===== config.mk =====
export PLATFORM = asap7
export DESIGN_NAME = address_table_arbiter
export DESIGN_NICKNAME = d
export VERILOG_FILES = /design/src/rtl/address_table_pkg.sv /design/src/rtl/address_table_arbiter_rr_arbiter.sv /design/src/rtl/address_table_arbiter.sv
export SDC_FILE = /design/constraint.sdc
export NUM_CORES = 1
export LEC_CHECK = 0
export ABC_AREA = 0
export BUFFER_PORTS_ARGS = -buffer_cell BUFx2_ASAP7_75t_R
export CORE_ASPECT_RATIO = 0.7
export CORE_MARGIN = 2
export CORE_UTILIZATION = 53
export CORNER = TC
export DETAILED_ROUTE_END_ITERATION = 16
export PLACE_DENSITY = 0.89
export RECOVER_POWER = 25
export SLEW_MARGIN = 20
export SYNTH_ARGS = -nofsm -noshare
export SYNTH_HDL_FRONTEND = slang
export SYNTH_SLANG_ARGS = --single-unit

===== constraint.sdc =====
# times in ps, capacitances in fF
create_clock -name clk -period 745 [get_ports clk]
set_input_delay 37.25 -clock clk [delete_from_list [all_inputs] [get_ports clk]]
set_output_delay 37.25 -clock clk [all_outputs]
set_load 2 [all_outputs]

===== src/rtl/address_table_pkg.sv =====
// Shared types and constants for the address table arbiter.
package address_table_pkg;

  typedef enum logic [1:0] {
    IDLE  = 2'd0,
    ISSUE = 2'd1,
    WAIT  = 2'd2,
    RESP  = 2'd3
  } arb_state_t;

  localparam int GROUP_BIT = 40;
  localparam int MAC_W     = 48;

endpackage


===== src/rtl/address_table_arbiter_rr_arbiter.sv =====
// Round-robin selector: first asserted request at or above ptr_i, wrapping to 0.
module rr_arbiter #(
  parameter int NUM_PORTS = 4,
  parameter int PW        = $clog2(NUM_PORTS)
) (
  input  logic [NUM_PORTS-1:0] req_i,
  input  logic [PW-1:0]        ptr_i,
  output logic [NUM_PORTS-1:0] gnt_o,
  output logic [PW-1:0]        gnt_idx_o,
  output logic                 any_gnt_o
);

  logic [PW-1:0] cand_s;

  // Scan candidates in rotated priority order; the first hit wins.
  always_comb begin
    gnt_o     = '0;
    gnt_idx_o = '0;
    any_gnt_o = 1'b0;
    cand_s    = '0;
    for (int i = 0; i < NUM_PORTS; i++) begin
      cand_s = PW'((int'(ptr_i) + i) % NUM_PORTS);
      if (req_i[cand_s] && !any_gnt_o) begin
        gnt_o[cand_s] = 1'b1;
        gnt_idx_o     = cand_s;
        any_gnt_o     = 1'b1;
      end else begin
        any_gnt_o = any_gnt_o;
      end
    end
  end

endmodule


===== src/rtl/address_table_arbiter.sv =====
// Shares one MAC address table among NUM_PORTS ingress ports: grants one
// lookup at a time, issues learn/read, and returns a forwarding decision.
module address_table_arbiter
  import address_table_pkg::*;
#(
  parameter int NUM_PORTS = 4,
  parameter int PW        = $clog2(NUM_PORTS)
) (
  input  logic                       clk,
  input  logic                       rst_n,
  input  logic [NUM_PORTS-1:0]       req_valid_i,
  output logic [NUM_PORTS-1:0]       req_ready_o,
  input  logic [NUM_PORTS*MAC_W-1:0] req_src_mac_i,
  input  logic [NUM_PORTS*MAC_W-1:0] req_dst_mac_i,
  output logic [NUM_PORTS-1:0]       resp_valid_o,
  output logic [PW-1:0]              resp_port_o,
  output logic                       resp_flood_o,
  output logic                       resp_drop_o,
  output logic                       tbl_learn_req_o,
  output logic [MAC_W-1:0]           tbl_learn_address_o,
  output logic [PW-1:0]              tbl_learn_port_o,
  output logic                       tbl_read_req_o,
  output logic [MAC_W-1:0]           tbl_read_address_o,
  input  logic [PW-1:0]              tbl_read_port_i,
  input  logic                       tbl_read_valid_i
);

  arb_state_t state_q, state_d;
  logic [PW-1:0]        rr_ptr_q, rr_ptr_d;
  logic [PW-1:0]        port_q, port_d;
  logic                 dst_group_q, dst_group_d;
  logic                 rd_req_q, rd_req_d;
  logic [MAC_W-1:0]     rd_addr_q, rd_addr_d;
  logic                 ln_req_q, ln_req_d;
  logic [MAC_W-1:0]     ln_addr_q, ln_addr_d;
  logic [PW-1:0]        ln_port_q, ln_port_d;
  logic [NUM_PORTS-1:0] resp_valid_q, resp_valid_d;
  logic [PW-1:0]        resp_port_q, resp_port_d;
  logic                 flood_q, flood_d;
  logic                 drop_q, drop_d;

  logic [NUM_PORTS-1:0] gnt_s;
  logic [PW-1:0]        gnt_idx_s;
  logic                 any_gnt_s;
  logic [MAC_W-1:0]     src_sel_s;
  logic [MAC_W-1:0]     dst_sel_s;
  logic                 flood_s;

  rr_arbiter #(.NUM_PORTS(NUM_PORTS), .PW(PW)) u_rr (
    .req_i     (req_valid_i),
    .ptr_i     (rr_ptr_q),
    .gnt_o     (gnt_s),
    .gnt_idx_o (gnt_idx_s),
    .any_gnt_o (any_gnt_s)
  );

  assign src_sel_s = req_src_mac_i[gnt_idx_s*MAC_W +: MAC_W];
  assign dst_sel_s = req_dst_mac_i[gnt_idx_s*MAC_W +: MAC_W];

  // Accept is combinational so the MACs are captured on the grant edge itself.
  assign req_ready_o = (state_q == IDLE && rst_n) ? gnt_s : {NUM_PORTS{1'b0}};

  // Next-state and registered-output computation; all strobes default low.
  always_comb begin
    state_d      = state_q;
    rr_ptr_d     = rr_ptr_q;
    port_d       = port_q;
    dst_group_d  = dst_group_q;
    rd_req_d     = 1'b0;
    rd_addr_d    = '0;
    ln_req_d     = 1'b0;
    ln_addr_d    = '0;
    ln_port_d    = '0;
    resp_valid_d = '0;
    resp_port_d  = '0;
    flood_d      = 1'b0;
    drop_d       = 1'b0;
    flood_s      = 1'b0;
    case (state_q)
      IDLE: begin
        if (any_gnt_s) begin
          state_d     = ISSUE;
          rr_ptr_d    = PW'((int'(gnt_idx_s) + 32'sd1) % NUM_PORTS);
          port_d      = gnt_idx_s;
          dst_group_d = dst_sel_s[GROUP_BIT];
          rd_req_d    = 1'b1;
          rd_addr_d   = dst_sel_s;
          // Group source addresses are never learned.
          if (!src_sel_s[GROUP_BIT]) begin
            ln_req_d  = 1'b1;
            ln_addr_d = src_sel_s;
            ln_port_d = gnt_idx_s;
          end else begin
            ln_req_d  = 1'b0;
          end
        end else begin
          state_d = IDLE;
        end
      end
      ISSUE: state_d = WAIT;
      WAIT: begin
        state_d      = RESP;
        flood_s      = dst_group_q | ~tbl_read_valid_i;
        flood_d      = flood_s;
        drop_d       = ~flood_s & (tbl_read_port_i == port_q);
        resp_port_d  = flood_s ? port_q : tbl_read_port_i;
        resp_valid_d = {{(NUM_PORTS-1){1'b0}}, 1'b1} << port_q;
      end
      RESP:    state_d = IDLE;
      default: state_d = IDLE;
    endcase
  end

  // State, capture and output registers.
  always_ff @(posedge clk or negedge rst_n) begin
    if (!rst_n) begin
      state_q      <= IDLE;
      rr_ptr_q     <= '0;
      port_q       <= '0;
      dst_group_q  <= 1'b0;
      rd_req_q     <= 1'b0;
      rd_addr_q    <= '0;
      ln_req_q     <= 1'b0;
      ln_addr_q    <= '0;
      ln_port_q    <= '0;
      resp_valid_q <= '0;
      resp_port_q  <= '0;
      flood_q      <= 1'b0;
      drop_q       <= 1'b0;
    end else begin
      state_q      <= state_d;
      rr_ptr_q     <= rr_ptr_d;
      port_q       <= port_d;
      dst_group_q  <= dst_group_d;
      rd_req_q     <= rd_req_d;
      rd_addr_q    <= rd_addr_d;
      ln_req_q     <= ln_req_d;
      ln_addr_q    <= ln_addr_d;
      ln_port_q    <= ln_port_d;
      resp_valid_q <= resp_valid_d;
      resp_port_q  <= resp_port_d;
      flood_q      <= flood_d;
      drop_q       <= drop_d;
    end
  end

  assign tbl_read_req_o      = rd_req_q;
  assign tbl_read_address_o  = rd_addr_q;
  assign tbl_learn_req_o     = ln_req_q;
  assign tbl_learn_address_o = ln_addr_q;
  assign tbl_learn_port_o    = ln_port_q;
  assign resp_valid_o        = resp_valid_q;
  assign resp_port_o         = resp_port_q;
  assign resp_flood_o        = flood_q;
  assign resp_drop_o         = drop_q;

endmodule


==> Word level (Yosys, flattened, before mapping) <==
Index checks and enable logic that the tools add are counted.
{ "classes": {"n_reduce_logical": 13, "n_mux": 49, "eq_ne": 4, "shift": 3, "addsub": 4, "n_bitwise": 7, "order_cmp": 8, "multipliers": 1} }
{ "ops": {"columns": ["op", "n"], "rows": [
  ["192-bit by 9-bit variable part select with 48-bit output", 2],
  ["48-bit two-way mux", 5],
  ["4-bit two-way mux", 6],
  ["1-bit two-way mux", 20],
  ["2-bit two-way mux", 9],
  ["2-bit by 3-bit less-than comparator with 1-bit output (second input constant)", 4],
  ["4-bit bitwise OR", 3],
  ["1-bit binary-select mux with 2-bit select", 4],
  ["1-bit demux with 2-bit select", 4],
  ["2-bit by 1-bit greater-or-equal comparator with 1-bit output (second input constant)", 4],
  ["1-bit logical AND", 8],
  ["2-bit one-hot mux with 4 select lines", 1],
  ["2-bit by 1-bit adder with 2-bit output (second input constant)", 2],
  ["2-bit adder (second input constant)", 2],
  ["2-bit equality test (second input constant)", 2],
  ["2-bit by 2-bit multiplier with 4-bit output (second input constant)", 1],
  ["1-bit by 2-bit << shifter with 4-bit output (first input constant)", 1],
  ["1-bit logical NOT", 3],
  ["2-bit by 1-bit equality test with 1-bit output (second input constant)", 1],
  ["2-bit equality test", 1],
  ["2-bit logical NOT", 1],
  ["1-bit NOT", 2],
  ["2-bit AND reduction", 1],
  ["1-bit AND", 1],
  ["1-bit bitwise OR", 1]
]} }
{ "totals": {"in_bits": 393, "word_cells": 102, "regBits": 115} }

==> Logic depth before layout (Yosys ltp) <==
Gate-level depths: netlist (run 1).
{ "depth": {"ltp_word": 17, "depth_mapped": 9, "ltp_nobuf": 5} }

==> By module <==
A second synthesis (run 1) with hierarchy kept.
{ "unflattened": {"cells_unflattened": 953, "area_unflattened_um2": 114.686} }
{ "modules_own_cells": {"columns": ["module", "n_inst", "cells_per_inst", "seq_area_each_um2", "area_per_inst_um2"], "rows": [
  ["address_table_arbiter", 1, 920, 43.215, 111.100],
  ["rr_arbiter", 1, 33, 0.000, 3.587]
]} }

==> Worst setup path before layout (run 1) <==
Ideal clock, no wire load.
{ "synth_timing": {"path_type": "register to register", "from": "reg rr_ptr_q[1]", "to": "reg ln_addr_q[38] (netlist: tbl_learn_address_o[38])", "path_slack_ps": 408.9, "t_required_ps": 736.3, "t_arrival_ps": 327.4, "n_path_buf": 4, "path_stages_with_launch": 10, "cell_sequence": "DFFASRHQNx1 BUFx3 INVx1 AO21x1 AOI221x1 OA211x2 BUFx3 BUFx6f BUFx6f OA221x2"} }
{ "synth_via": {"elab_chain_cells": 17, "elab_cells_between_ends": 30} }
{ "synth_rtl": {"columns": ["element", "line_no", "source"], "rows": [
  ["start: declaration", "address_table_arbiter.sv:29", "logic [PW-1:0] rr_ptr_q, rr_ptr_d;"],
  ["start signal: assignment", "address_table_arbiter.sv:132", "rr_ptr_q <= rr_ptr_d;"],
  ["parallel branches: the longest is 15 deep, another holds 2-bit by 2-bit multiplier with 4-bit output", null, null],
  ["48-bit two-way mux (*)", "address_table_arbiter.sv:81", "if (any_gnt_s) begin"],
  ["48-bit two-way mux (*)", "address_table_arbiter.sv:79", "case (state_q)"],
  ["named net ln_addr_d[38]", "address_table_arbiter.sv:35", "logic [MAC_W-1:0] ln_addr_q, ln_addr_d;"],
  ["end signal: assignment", "address_table_arbiter.sv:138", "ln_addr_q <= ln_addr_d;"],
  ["end: declaration", "address_table_arbiter.sv:35", null]
]} }
Mark *: on every way through the listed nets, which the timed path passes. The select of a mux whose other input is x is not followed.
A chain may end at the register's enable or synchronous reset.

==> Final worst setup path (run 1) <==
{ "layout_timing": {"from": "reg rr_ptr_q[1]", "to": "reg dst_group_q"} }
{ "layout_via": {"elab_chain_cells": 14, "elab_cells_between_ends": 28} }
{ "layout_rtl": {"columns": ["element", "line_no", "source"], "rows": [
  ["parallel branches: the longest is 14 deep, another holds 2-bit by 2-bit multiplier with 4-bit output", null, null],
  ["end signal: assignment", "address_table_arbiter.sv:134", "dst_group_q <= dst_group_d;"],
  ["end: declaration", "address_table_arbiter.sv:31", "logic dst_group_q, dst_group_d;"]
]} }
Parallel ways; which one is timed is not known. The select of a mux whose other input is x is not followed.

==> results_dict.tcl, run 1 <==
set metrics [dict create \
    first_iter_violations 500 \
    dpl_cell_area_um2 167.4 \
    htreeDepth 4 \
    gp_congestion 0.6082 \
    hpwl_um 3506 \
    stdcell_area_um2 181.2 \
    ys_types 31 \
    min_to "tbl_read_address_o[16]$_DFF_PN0_" \
    cts_setup_buffers 0 \
    num_rows 48 \
    r2r_slack_ps 296 \
    syn2layout_area_growth_pct 38.37 \
    yosysMostFrequentCell "AND4x1" \
    critPathSlowestCell "DFFASRHQNx1" \
    pwr_density_cell_nw_per_um2 6737 \
    top_layer_used "M7" \
    drive_gt1_frac 0.5517 \
    slowest_delay_ps 87 \
    yosysTopAreaCellShare 0.3301 \
    holdWs_ps 4.621 \
    fmax_mhz 2229 \
    violations "max-slew violations" \
    clock-root-buffer "BUFx4" \
    holdCritPathClass "in2reg" \
    setup_viol 0 \
    wl_m2_um 1305 \
    clock_latency_ps 82 \
    num_vias 13020 \
    maxCapViolCount 0 \
    die_x_um 22.79 \
    wl_per_cell_um 3.090 \
    drc 0 \
    synth_common_cells "AND4x1, INVx1, BUFx2, DFFASRHQNx1, AO21x1" \
    crit_arrival_ps 521 \
    initial_core_util 0.5407 \
    postRouteAntennaNets 0 \
    portBuffers 503 \
    peakVddDrop_v 0.002854 \
    yosysTopAreaCell "DFFASRHQNx1" \
    numCtsBuffers 17 \
    crit_type "reg2reg" \
    hp-start "req_dst_mac_i[16]" \
    hold_violations 0 \
    vias_per_cell 8.105 \
    maxSlewHeadroom -0.05129 \
    cts.path.max_buffers 2 \
    power_leakage_nw 136.0 \
    netlist_instances 899 \
    num_antenna_cells 0 \
    synth.avg_cell_area_um2 0.1456 \
    fillers 1036 \
    finalCriticalPeriod_ps 448.5 \
    core_um2 242.1 \
    route.m4.wl_um 822 \
    r2r-start "rr_ptr_q[1]$_DFFE_PN0P_" \
    r2r-end "dst_group_q$_DFFE_PN0P_" \
    ff2ff_path_depth 7 \
    fin_tns_setup_ps 0 \
    clkSinkCount 114 \
    totalWireLength_um 4963 \
    die_h_um 17.15 \
    worstPathRequired_ps 817 \
    first_pass_iters 4 \
    ys_warn_count 1 \
    drv_slew 75 \
    grt_use_total 0.1414 \
    grt_max_degree 193 \
    worstMarginPinSlew_ps 336.4 \
    startpoint_type "register" \
    synth_seq_cells 114 \
    gr-total-overflow 0 \
    wl_m3_um 2146 \
    ys_async_sr_fraction 1.000 \
    grt_setup_unrepaired "no" \
    path_cells "AND2x2 -> OR3x1 -> OR3x1 -> BUFx6f -> BUFx24 -> AO21x1 -> AO222x2" \
    status "finished, violations left" \
    skew_ps 5.700 \
    synthFlopType "DFFASRHQNx1" \
    path_clk_slew_ps 14 \
    grt_pass1_wl_um 6949 \
    syn_area_um2 130.9 \
    fin_crit_sh 0.6021 \
    cpMostUsedCell "OR3x1" \
    netlist_top_cells_area "DFFASRHQNx1, AO211x2, AND4x1" \
    cts_tree "done" \
    nNetsFinal 1891 \
    ios 505 \
    worst-path-max-fanout 65 \
    endpoint_kind "register" \
    synth-seq-area-share 0.3301 \
    grt_pass1_vias 11800 \
    min_path_cells 3 \
    die-area_um2 390.8 \
]
-- flip-flops by register name (all words and copies together) (netlist names), 2 cells and up --
signal / count
port_q: 2
resp_port_o: 2
resp_valid_o: 4
rr_ptr_q: 2
state_q: 2
tbl_learn_address_o: 47
tbl_learn_port_o: 2
tbl_read_address_o: 48
-- worst max-delay path by stage --
| stage | start | to | slack, ps | cells past startpoint |
|---|---|---|---|---|
| 2_1_floorplan | rr_ptr_q[1]$_DFFE_PN0P_ | tbl_learn_address_o[38]$_DFF_PN0_ | 409 | 9 |
| 3_3_place_gp | rr_ptr_q[1]$_DFFE_PN0P_ | tbl_learn_req_o$_DFF_PN0_ | 244 | 6 |
| 3_5_place_dp | rr_ptr_q[1]$_DFFE_PN0P_ | tbl_learn_req_o$_DFF_PN0_ | 236 | 6 |
| 4_1_cts | rr_ptr_q[1]$_DFFE_PN0P_ | tbl_learn_req_o$_DFF_PN0_ | 234 | 6 |
| 5_1_grt | rr_ptr_q[1]$_DFFE_PN0P_ | req_ready_o[2] | 285 | 6 |
| 6_report | rr_ptr_q[1]$_DFFE_PN0P_ | dst_group_q$_DFFE_PN0P_ | 296 | 7 |
-- stage by stage --
step | utilization | setup WS, ps | power, W | instances
floorplan | - | 408.9 | 0.0008277 | 1012
global placement | 0.6913 | 244.0 | 0.0009618 | 1497
detailed placement | 0.6913 | 235.6 | 0.0009712 | 1497
CTS | 0.7266 | 234.5 | 0.001186 | 1574
global route | 0.7482 | 285.1 | 0.001254 | 1606
finish | 0.7482 | 296.5 | 0.001220 | 1606
-- power by group --
part           switching [W]  internal [W]  total, W
Sequential         0.0000271      0.000234  0.000261
Clock              0.0000791      0.000132  0.000211
Combinational       0.000387      0.000361  0.000748
-- per-layer routing --
metal | global-route usage | up-vias
M7 | 0.001149 | -
M6 | 0 | 2
M5 | 0.1155 | 2
M4 | 0.08757 | 469
M3 | 0.2501 | 1457
M2 | 0.2521 | 6580
M1 | - | 4507
-- cell usage in the layout (no fill, tap or decap), types with 6 or more instances in the layout --
cell type      n
AND2x2         8
AND3x1        14
AND4x1       193
AO211x2       94
AO21x1       101
BUFx10        21
BUFx2        575
BUFx24         7
BUFx6f         6
DFFASRHQNx1  114
INVx1        123
OA211x2       50
OA221x2       47
TIEHIx1      114
-- worst max-delay path, delay by kind of cell (launching register included) --
family / cells / cell delay, ps
and+or+nand+nor: 3 / 118
buffers and inverters: 2 / 86
AOI/OAI and AO/OA: 2 / 95
DFF: 1 / 87
-- cells by family (layout without fill, tap and decap cells) --
kind of cell | after synthesis | after routing | share of synthesized area
and+or+nand+nor | 227 | 227 | 0.1745
other | 2 | 115 | 0.0006682
DFF | 114 | 114 | 0.3301
xor gates and xnor gates | 4 | 4 | 0.004900
AOI/OAI and AO/OA | 305 | 305 | 0.3781
buffers and inverters | 247 | 745 | 0.1118
-- what timing repair did --
action                                 4_1_cts  5_1_grt
resized for setup                            0        0
endpoints found under the hold margin       81       36
hold buffers                                46       23
-- final cells by class --
type	instances	area (µm²)	share of cell area
Tap cell	96	2.799	0.01545
Sequential cell	114	43.22	0.2385
Tie cell	115	5.030	0.02776
Timing Repair Buffer	591	46.55	0.2570
Inverter	123	5.380	0.02970
Clock inverter	6	0.4811	0.002656
Multi-Input combinational cell	536	73.00	0.4029
Clock buffer	25	4.709	0.02599
Power figures use the tool's default switching activity.
==> run 2: changes to the inputs <==
--- a/config.mk
+++ b/config.mk
@@ -5,14 +5,14 @@
 export SDC_FILE = /design/constraint.sdc
 export NUM_CORES = 1
 export LEC_CHECK = 0
-export ABC_AREA = 0
+export ABC_AREA = 1
 export BUFFER_PORTS_ARGS = -buffer_cell BUFx2_ASAP7_75t_R
 export CORE_ASPECT_RATIO = 0.7
 export CORE_MARGIN = 2
-export CORE_UTILIZATION = 53
+export CORE_UTILIZATION = 43
 export CORNER = TC
 export DETAILED_ROUTE_END_ITERATION = 16
-export PLACE_DENSITY = 0.89
+export PLACE_DENSITY = 0.79
 export RECOVER_POWER = 25
 export SLEW_MARGIN = 20
 export SYNTH_ARGS = -nofsm -noshare
==> constraint.sdc (replaced) <==
# times in ps, capacitances in fF
create_clock -name clk -period 410 [get_ports clk]
set_input_delay 20.5 -clock clk [delete_from_list [all_inputs] [get_ports clk]]
set_output_delay 20.5 -clock clk [all_outputs]
set_load 2 [all_outputs]
==> results_dict.tcl, run 2 <==
set metrics [dict create \
    status "finished, violations left" \
    violations "negative hold slack, max-capacitance violations, max-slew violations, negative setup slack" \
    synth-seq-area-share 0.3499 \
    ios 505 \
    vias_per_cell 6.835 \
    skew_ps 4.842 \
    cp_num_buf_inv 8 \
    synth_seq_cells 114 \
    dpl_cell_area_um2 168.1 \
    hold_violations 35 \
    grt_setup_unrepaired "yes" \
    clock-root-buffer "BUFx4" \
    worstMarginPinSlew_ps 511.1 \
    yosysTopAreaCellShare 0.3499 \
    numCtsBuffers 17 \
    drc 0 \
    drive_gt1_frac 0.6233 \
    clkSinkCount 114 \
    postRouteAntennaNets 0 \
    nNetsFinal 2830 \
    grt_pass1_wl_um 7914 \
    netlist_instances 982 \
    path_delay_family "buffers and inverters" \
    first_iter_violations 402 \
    worstPathRequired_ps 473 \
    cts.path.max_buffers 2 \
    maxCapViolCount 1 \
    holdCritPathClass "in2reg" \
    netlist_top_cells_area "DFFASRHQNx1, AOI21x1, OAI21x1" \
    die_h_um 18.18 \
    htreeDepth 4 \
    fin_crit_sh 1.087 \
    ys_warn_count 1 \
    die_x_um 24.26 \
    yosysTopAreaCell "DFFASRHQNx1" \
    crit_type "reg2reg" \
    fmax_mhz 2243 \
    gr-total-overflow 0 \
    grt_pass1_vias 13510 \
    startpoint_type "register" \
    hpwl_um 3661 \
    maxSlewHeadroom -0.5972 \
    drv_slew 113 \
    finalCriticalPeriod_ps 445.8 \
    num_antenna_cells 0 \
    syn_area_um2 123.5 \
    grt_max_degree 113 \
    synth_common_cells "INVx1, AOI21x1, NOR2x1, DFFASRHQNx1, NAND2x1" \
    cts_tree "done" \
    setup_slack_ps -35.80 \
    path_cells "BUFx3 -> NAND2x1 -> AOI21x1 -> BUFx3 -> INVx1 -> AO21x1 -> OAI21x1 -> NOR2x2 -> BUFx3 -> NOR2x2 -> BUFx6f -> BUFx6f -> AOI21x1 -> NAND3x2 -> BUFx6f -> BUFx12f -> NOR2x1" \
    first_pass_iters 4 \
    endpoint_kind "register" \
    largest_register_ffs 48 \
    wl_per_cell_um 2.807 \
    portBuffers 503 \
    slowest_delay_ps 65 \
    ys_async_sr_fraction 1.000 \
    gp_congestion 0.5813 \
    stdcell_area_um2 243.9 \
    clock_latency_ps 84 \
    mostFrequentLayoutCells "BUFx2, INVx1, AOI21x1, DFFASRHQNx1, TIEHIx1" \
    ys_types 29 \
    initial_core_util 0.4441 \
    core_um2 278.1 \
    synthFlopType "DFFASRHQNx1" \
    final_common_cell "BUFx2" \
    path_clk_slew_ps 16 \
    setup_viol 100 \
    grt_use_total 0.1457 \
    num_vias 17440 \
    syn2layout_area_growth_pct 97.46 \
    holdWs_ps -6.739 \
    crit_arrival_ps 508 \
    yosysMostFrequentCell "INVx1" \
    critPathSlowestCell "DFFASRHQNx1" \
    num_rows 51 \
    totalWireLength_um 7164 \
    die-area_um2 440.9 \
    synth.avg_cell_area_um2 0.1258 \
    worst-path-max-fanout 6 \
]
[run 2: kinds of logic after synthesis]
logic type	count (synthesis)	share of synthesized area
AND/OR/NAND/NOR	252	0.1837
AO/OA/AOI/OAI	364	0.3484
buffers and inverters	244	0.1094
flip-flops	114	0.3499
XOR/XNOR	6	0.007792
other	2	0.0007084
[run 2: final cells by class]
type / instances / area (µm²)
repair buffers: 1393 / 111.0
multi-input cells: 623 / 68.83
flip-flops and latches: 114 / 43.22
fillers: 822 / 34.25
inverters: 173 / 7.815
tie cells: 115 / 5.030
clock buffers: 21 / 4.053
well taps: 102 / 2.974
clock inverters: 11 / 0.9185
[run 2: worst register-to-register path, delay by kind of cell, from the launching register on]
| kind | cells | stage delay (ps) |
|---|---|---|
| simple gates | 5 | 93 |
| compound gates | 4 | 88 |
| buf+inv | 8 | 179 |
| flops | 1 | 65 |
[run 2: final timing paths]
path                                    startpoint                           endpoint  slack (ps)  cells past startpoint
setup / recovery           rr_ptr_q[0]$_DFFE_PN0P_  tbl_learn_address_o[34]$_DFF_PN0_         -36                     17
hold / removal                  req_dst_mac_i[185]   tbl_read_address_o[41]$_DFF_PN0_          -7                      5
setup reg to reg           rr_ptr_q[0]$_DFFE_PN0P_  tbl_learn_address_o[34]$_DFF_PN0_         -36                     17
hold reg to reg              port_q[0]$_DFFE_PN0P_          resp_valid_o[2]$_DFF_PN0_          77                      1
max in group asynchronous                    rst_n   tbl_read_address_o[10]$_DFF_PN0_         127                      7
min in group asynchronous                    rst_n  tbl_learn_address_o[32]$_DFF_PN0_          18                      6
[run 2: metrics by stage]
step / std cells / setup TNS [ps] / worst slack, ps / hold WS [ps] / utilization
3_3_place_gp: 1673 / 0 / 3.975 / 15.89 / 0.6043
5_1_grt: 2552 / -3089 / -44.19 / -13.31 / 0.8768
3_5_place_dp: 1673 / -34.33 / -3.023 / 15.90 / 0.6043
4_1_cts: 2116 / -1035 / -32.40 / -44.34 / 0.7536
6_report: 2552 / -2283 / -35.80 / -6.739 / 0.8768
2_1_floorplan: 1095 / -75.15 / -2.979 / -0.6627 / -
[run 2: routing by layer]
layer,vias up,GRT usage,wire length [µm]
M5,12,0.08632,788
M4,584,0.08341,1308
M3,2290,0.2870,3342
M6,4,0,5
M2,8614,0.2632,1709
M7,-,0,9
M1,5938,-,-
[run 2: timing repair]
item | 4_1_cts | 5_1_grt
gates resized for setup | 109 | 45
hold buffers | 354 | 426
pin swaps | 60 | 30
gates cloned | 18 | 1
endpoints found under the hold margin | 214 | 96
endpoints found under the setup margin | 57 | 104
setup buffers | 39 | 12
Power of run 2 is not shown: default switching activity piles up to over one toggle a cycle in this logic, so the estimate is an artifact.
==> run 3: changes to the inputs <==
--- a/config.mk
+++ b/config.mk
@@ -8,7 +8,6 @@
 export ABC_AREA = 1
 export BUFFER_PORTS_ARGS = -buffer_cell BUFx2_ASAP7_75t_R
 export CORE_ASPECT_RATIO = 0.7
-export CORE_MARGIN = 2
 export CORE_UTILIZATION = 43
 export CORNER = TC
 export DETAILED_ROUTE_END_ITERATION = 16
==> results_dict.tcl, run 3 (same netlist as run 2, synthesis figures left out) <==
set metrics [dict create \
    num_rows 52 \
    grt_max_degree 61 \
    skew_ps 4.595 \
    first_pass_iters 6 \
    gp_congestion 0.5861 \
    violations "negative hold slack, negative setup slack" \
    status "finished, violations left" \
    setup_slack_ps -29.16 \
    largest_register_ffs 48 \
    grt_use_total 0.1535 \
    htreeDepth 4 \
    fin_tns_setup_ps -1216 \
    postRouteAntennaNets 0 \
    die-area_um2 360.1 \
    stdcell_area_um2 238.5 \
    clock_latency_ps 83 \
    startpoint_type "register" \
    first_iter_violations 272 \
    crit_arrival_ps 503 \
    r2r-end "tbl_learn_address_o[15]$_DFF_PN0_" \
    holdWs_ps -6.186 \
    hpwl_um 3111 \
    holdCritPathClass "in2reg" \
    wl_per_cell_um 2.503 \
    post-route-util 0.8411 \
    worstMarginPinSlew_ps 271.8 \
    gr-total-overflow 0 \
    critPathSlowestCell "DFFASRHQNx1" \
    finalCriticalPeriod_ps 439.2 \
    ios 505 \
    dpl_cell_area_um2 168.2 \
    path_cells "BUFx6f -> INVx6 -> NAND2x2 -> AOI21x1 -> BUFx3 -> BUFx6f -> NOR3x2 -> OAI21x1 -> OAI21x1 -> BUFx6f -> INVx6 -> BUFx3 -> BUFx24 -> NAND2x1 -> AOI21x1 -> NOR2x1 -> NOR2x1" \
    syn2layout_area_growth_pct 93.12 \
    core_um2 283.6 \
    hp-start "req_dst_mac_i[189]" \
    numCtsBuffers 17 \
    ff2ff_path_depth 17 \
    drive_gt1_frac 0.6146 \
    slowest_delay_ps 64 \
    totalWireLength_um 6313 \
    drc 0 \
    maxSlewHeadroom 0.1508 \
    path_delay_family "buffers and inverters" \
    grt_pass1_wl_um 7018 \
    initial_core_util 0.4355 \
    grt_pass1_vias 13410 \
    endpoint_kind "register" \
    nNetsFinal 2798 \
    vias_per_cell 6.772 \
    portBuffers 503 \
    cts.path.max_buffers 2 \
    path_clk_slew_ps 14 \
    crit_type "reg2reg" \
    num_vias 17080 \
    final_common_cell "BUFx2" \
    drv_slew 0 \
    clkSinkCount 114 \
    min_to "tbl_read_address_o[45]$_DFF_PN0_" \
    clock-root-buffer "BUFx4" \
    min_path_cells 5 \
    maxCapViolCount 0 \
    fmax_mhz 2277 \
    fin_crit_sh 1.071 \
    grt_setup_unrepaired "yes" \
    cts_tree "done" \
    hold_violations 39 \
    worstPathRequired_ps 474 \
    die_h_um 16.18 \
    die_x_um 22.26 \
    cpMostUsedCell "BUFx6f" \
    num_antenna_cells 0 \
    r2r_slack_ps -29 \
    worst-path-max-fanout 37 \
    mostFrequentLayoutCells "BUFx2, INVx1, AOI21x1, DFFASRHQNx1, TIEHIx1" \
    setup_viol 95 \
    cp_num_buf_inv 8 \
    r2r-start "rr_ptr_q[0]$_DFFE_PN0P_" \
]
==> run 3: tightest hold or removal path: stages <==
cell     delay [ps]
BUFx2            15
BUFx2            17
BUFx2            18
AOI22x1          11
AOI21x1           9
==> run 3: through the flow <==
stage	setup slack [ps]	instances
after global routing	-39.17	2522
after detailed placement	-9.713	1681
after CTS	-20.61	2090
after global placement	-2.012	1681
after floorplan	-2.979	1095
final	-29.16	2522
==> run 3: how the worst max path moves through the flow <==
stage | slack (ps) | to | depth (start not counted) | from
after floorplan | -3 | tbl_read_address_o[16]$_DFF_PN0_ | 14 | rr_ptr_q[0]$_DFFE_PN0P_
after global placement | -2 | tbl_learn_address_o[9]$_DFF_PN0_ | 14 | rr_ptr_q[0]$_DFFE_PN0P_
after detailed placement | -10 | tbl_learn_address_o[23]$_DFF_PN0_ | 14 | rr_ptr_q[0]$_DFFE_PN0P_
after CTS | -21 | req_ready_o[1] | 12 | rr_ptr_q[0]$_DFFE_PN0P_
after global routing | -39 | tbl_learn_address_o[23]$_DFF_PN0_ | 17 | rr_ptr_q[0]$_DFFE_PN0P_
final | -29 | tbl_learn_address_o[15]$_DFF_PN0_ | 17 | rr_ptr_q[0]$_DFFE_PN0P_
==> run 3: final cells by class <==
cell class | instances | area, µm²
clock buffer | 26 | 4.826
clock inverter | 6 | 0.4811
fill | 884 | 45.07
inverter | 173 | 7.727
multi-input combinational | 622 | 68.28
sequential | 114 | 43.22
tap | 104 | 3.033
tie | 115 | 5.030
timing repair buffer | 1362 | 105.9
==> run 3: timing repair <==
item,in CTS,in global routing
gates resized for setup,69,40
pin swaps,23,16
hold buffers,350,421
endpoints found under the hold margin,146,97
setup buffers,17,5
cloned,11,7
endpoints found under the setup margin,23,103
==> run 3: routing by layer <==
| layer | GRT usage | wire (µm) | vias up |
|---|---|---|---|
| M7 | 0 | 7 | - |
| M6 | 0 | 6 | 4 |
| M5 | 0.06828 | 592 | 14 |
| M4 | 0.07088 | 1077 | 522 |
| M3 | 0.3061 | 3067 | 2215 |
| M2 | 0.3095 | 1561 | 8453 |
| M1 | - | - | 5871 |
Power of run 3 is left out for the same reason.
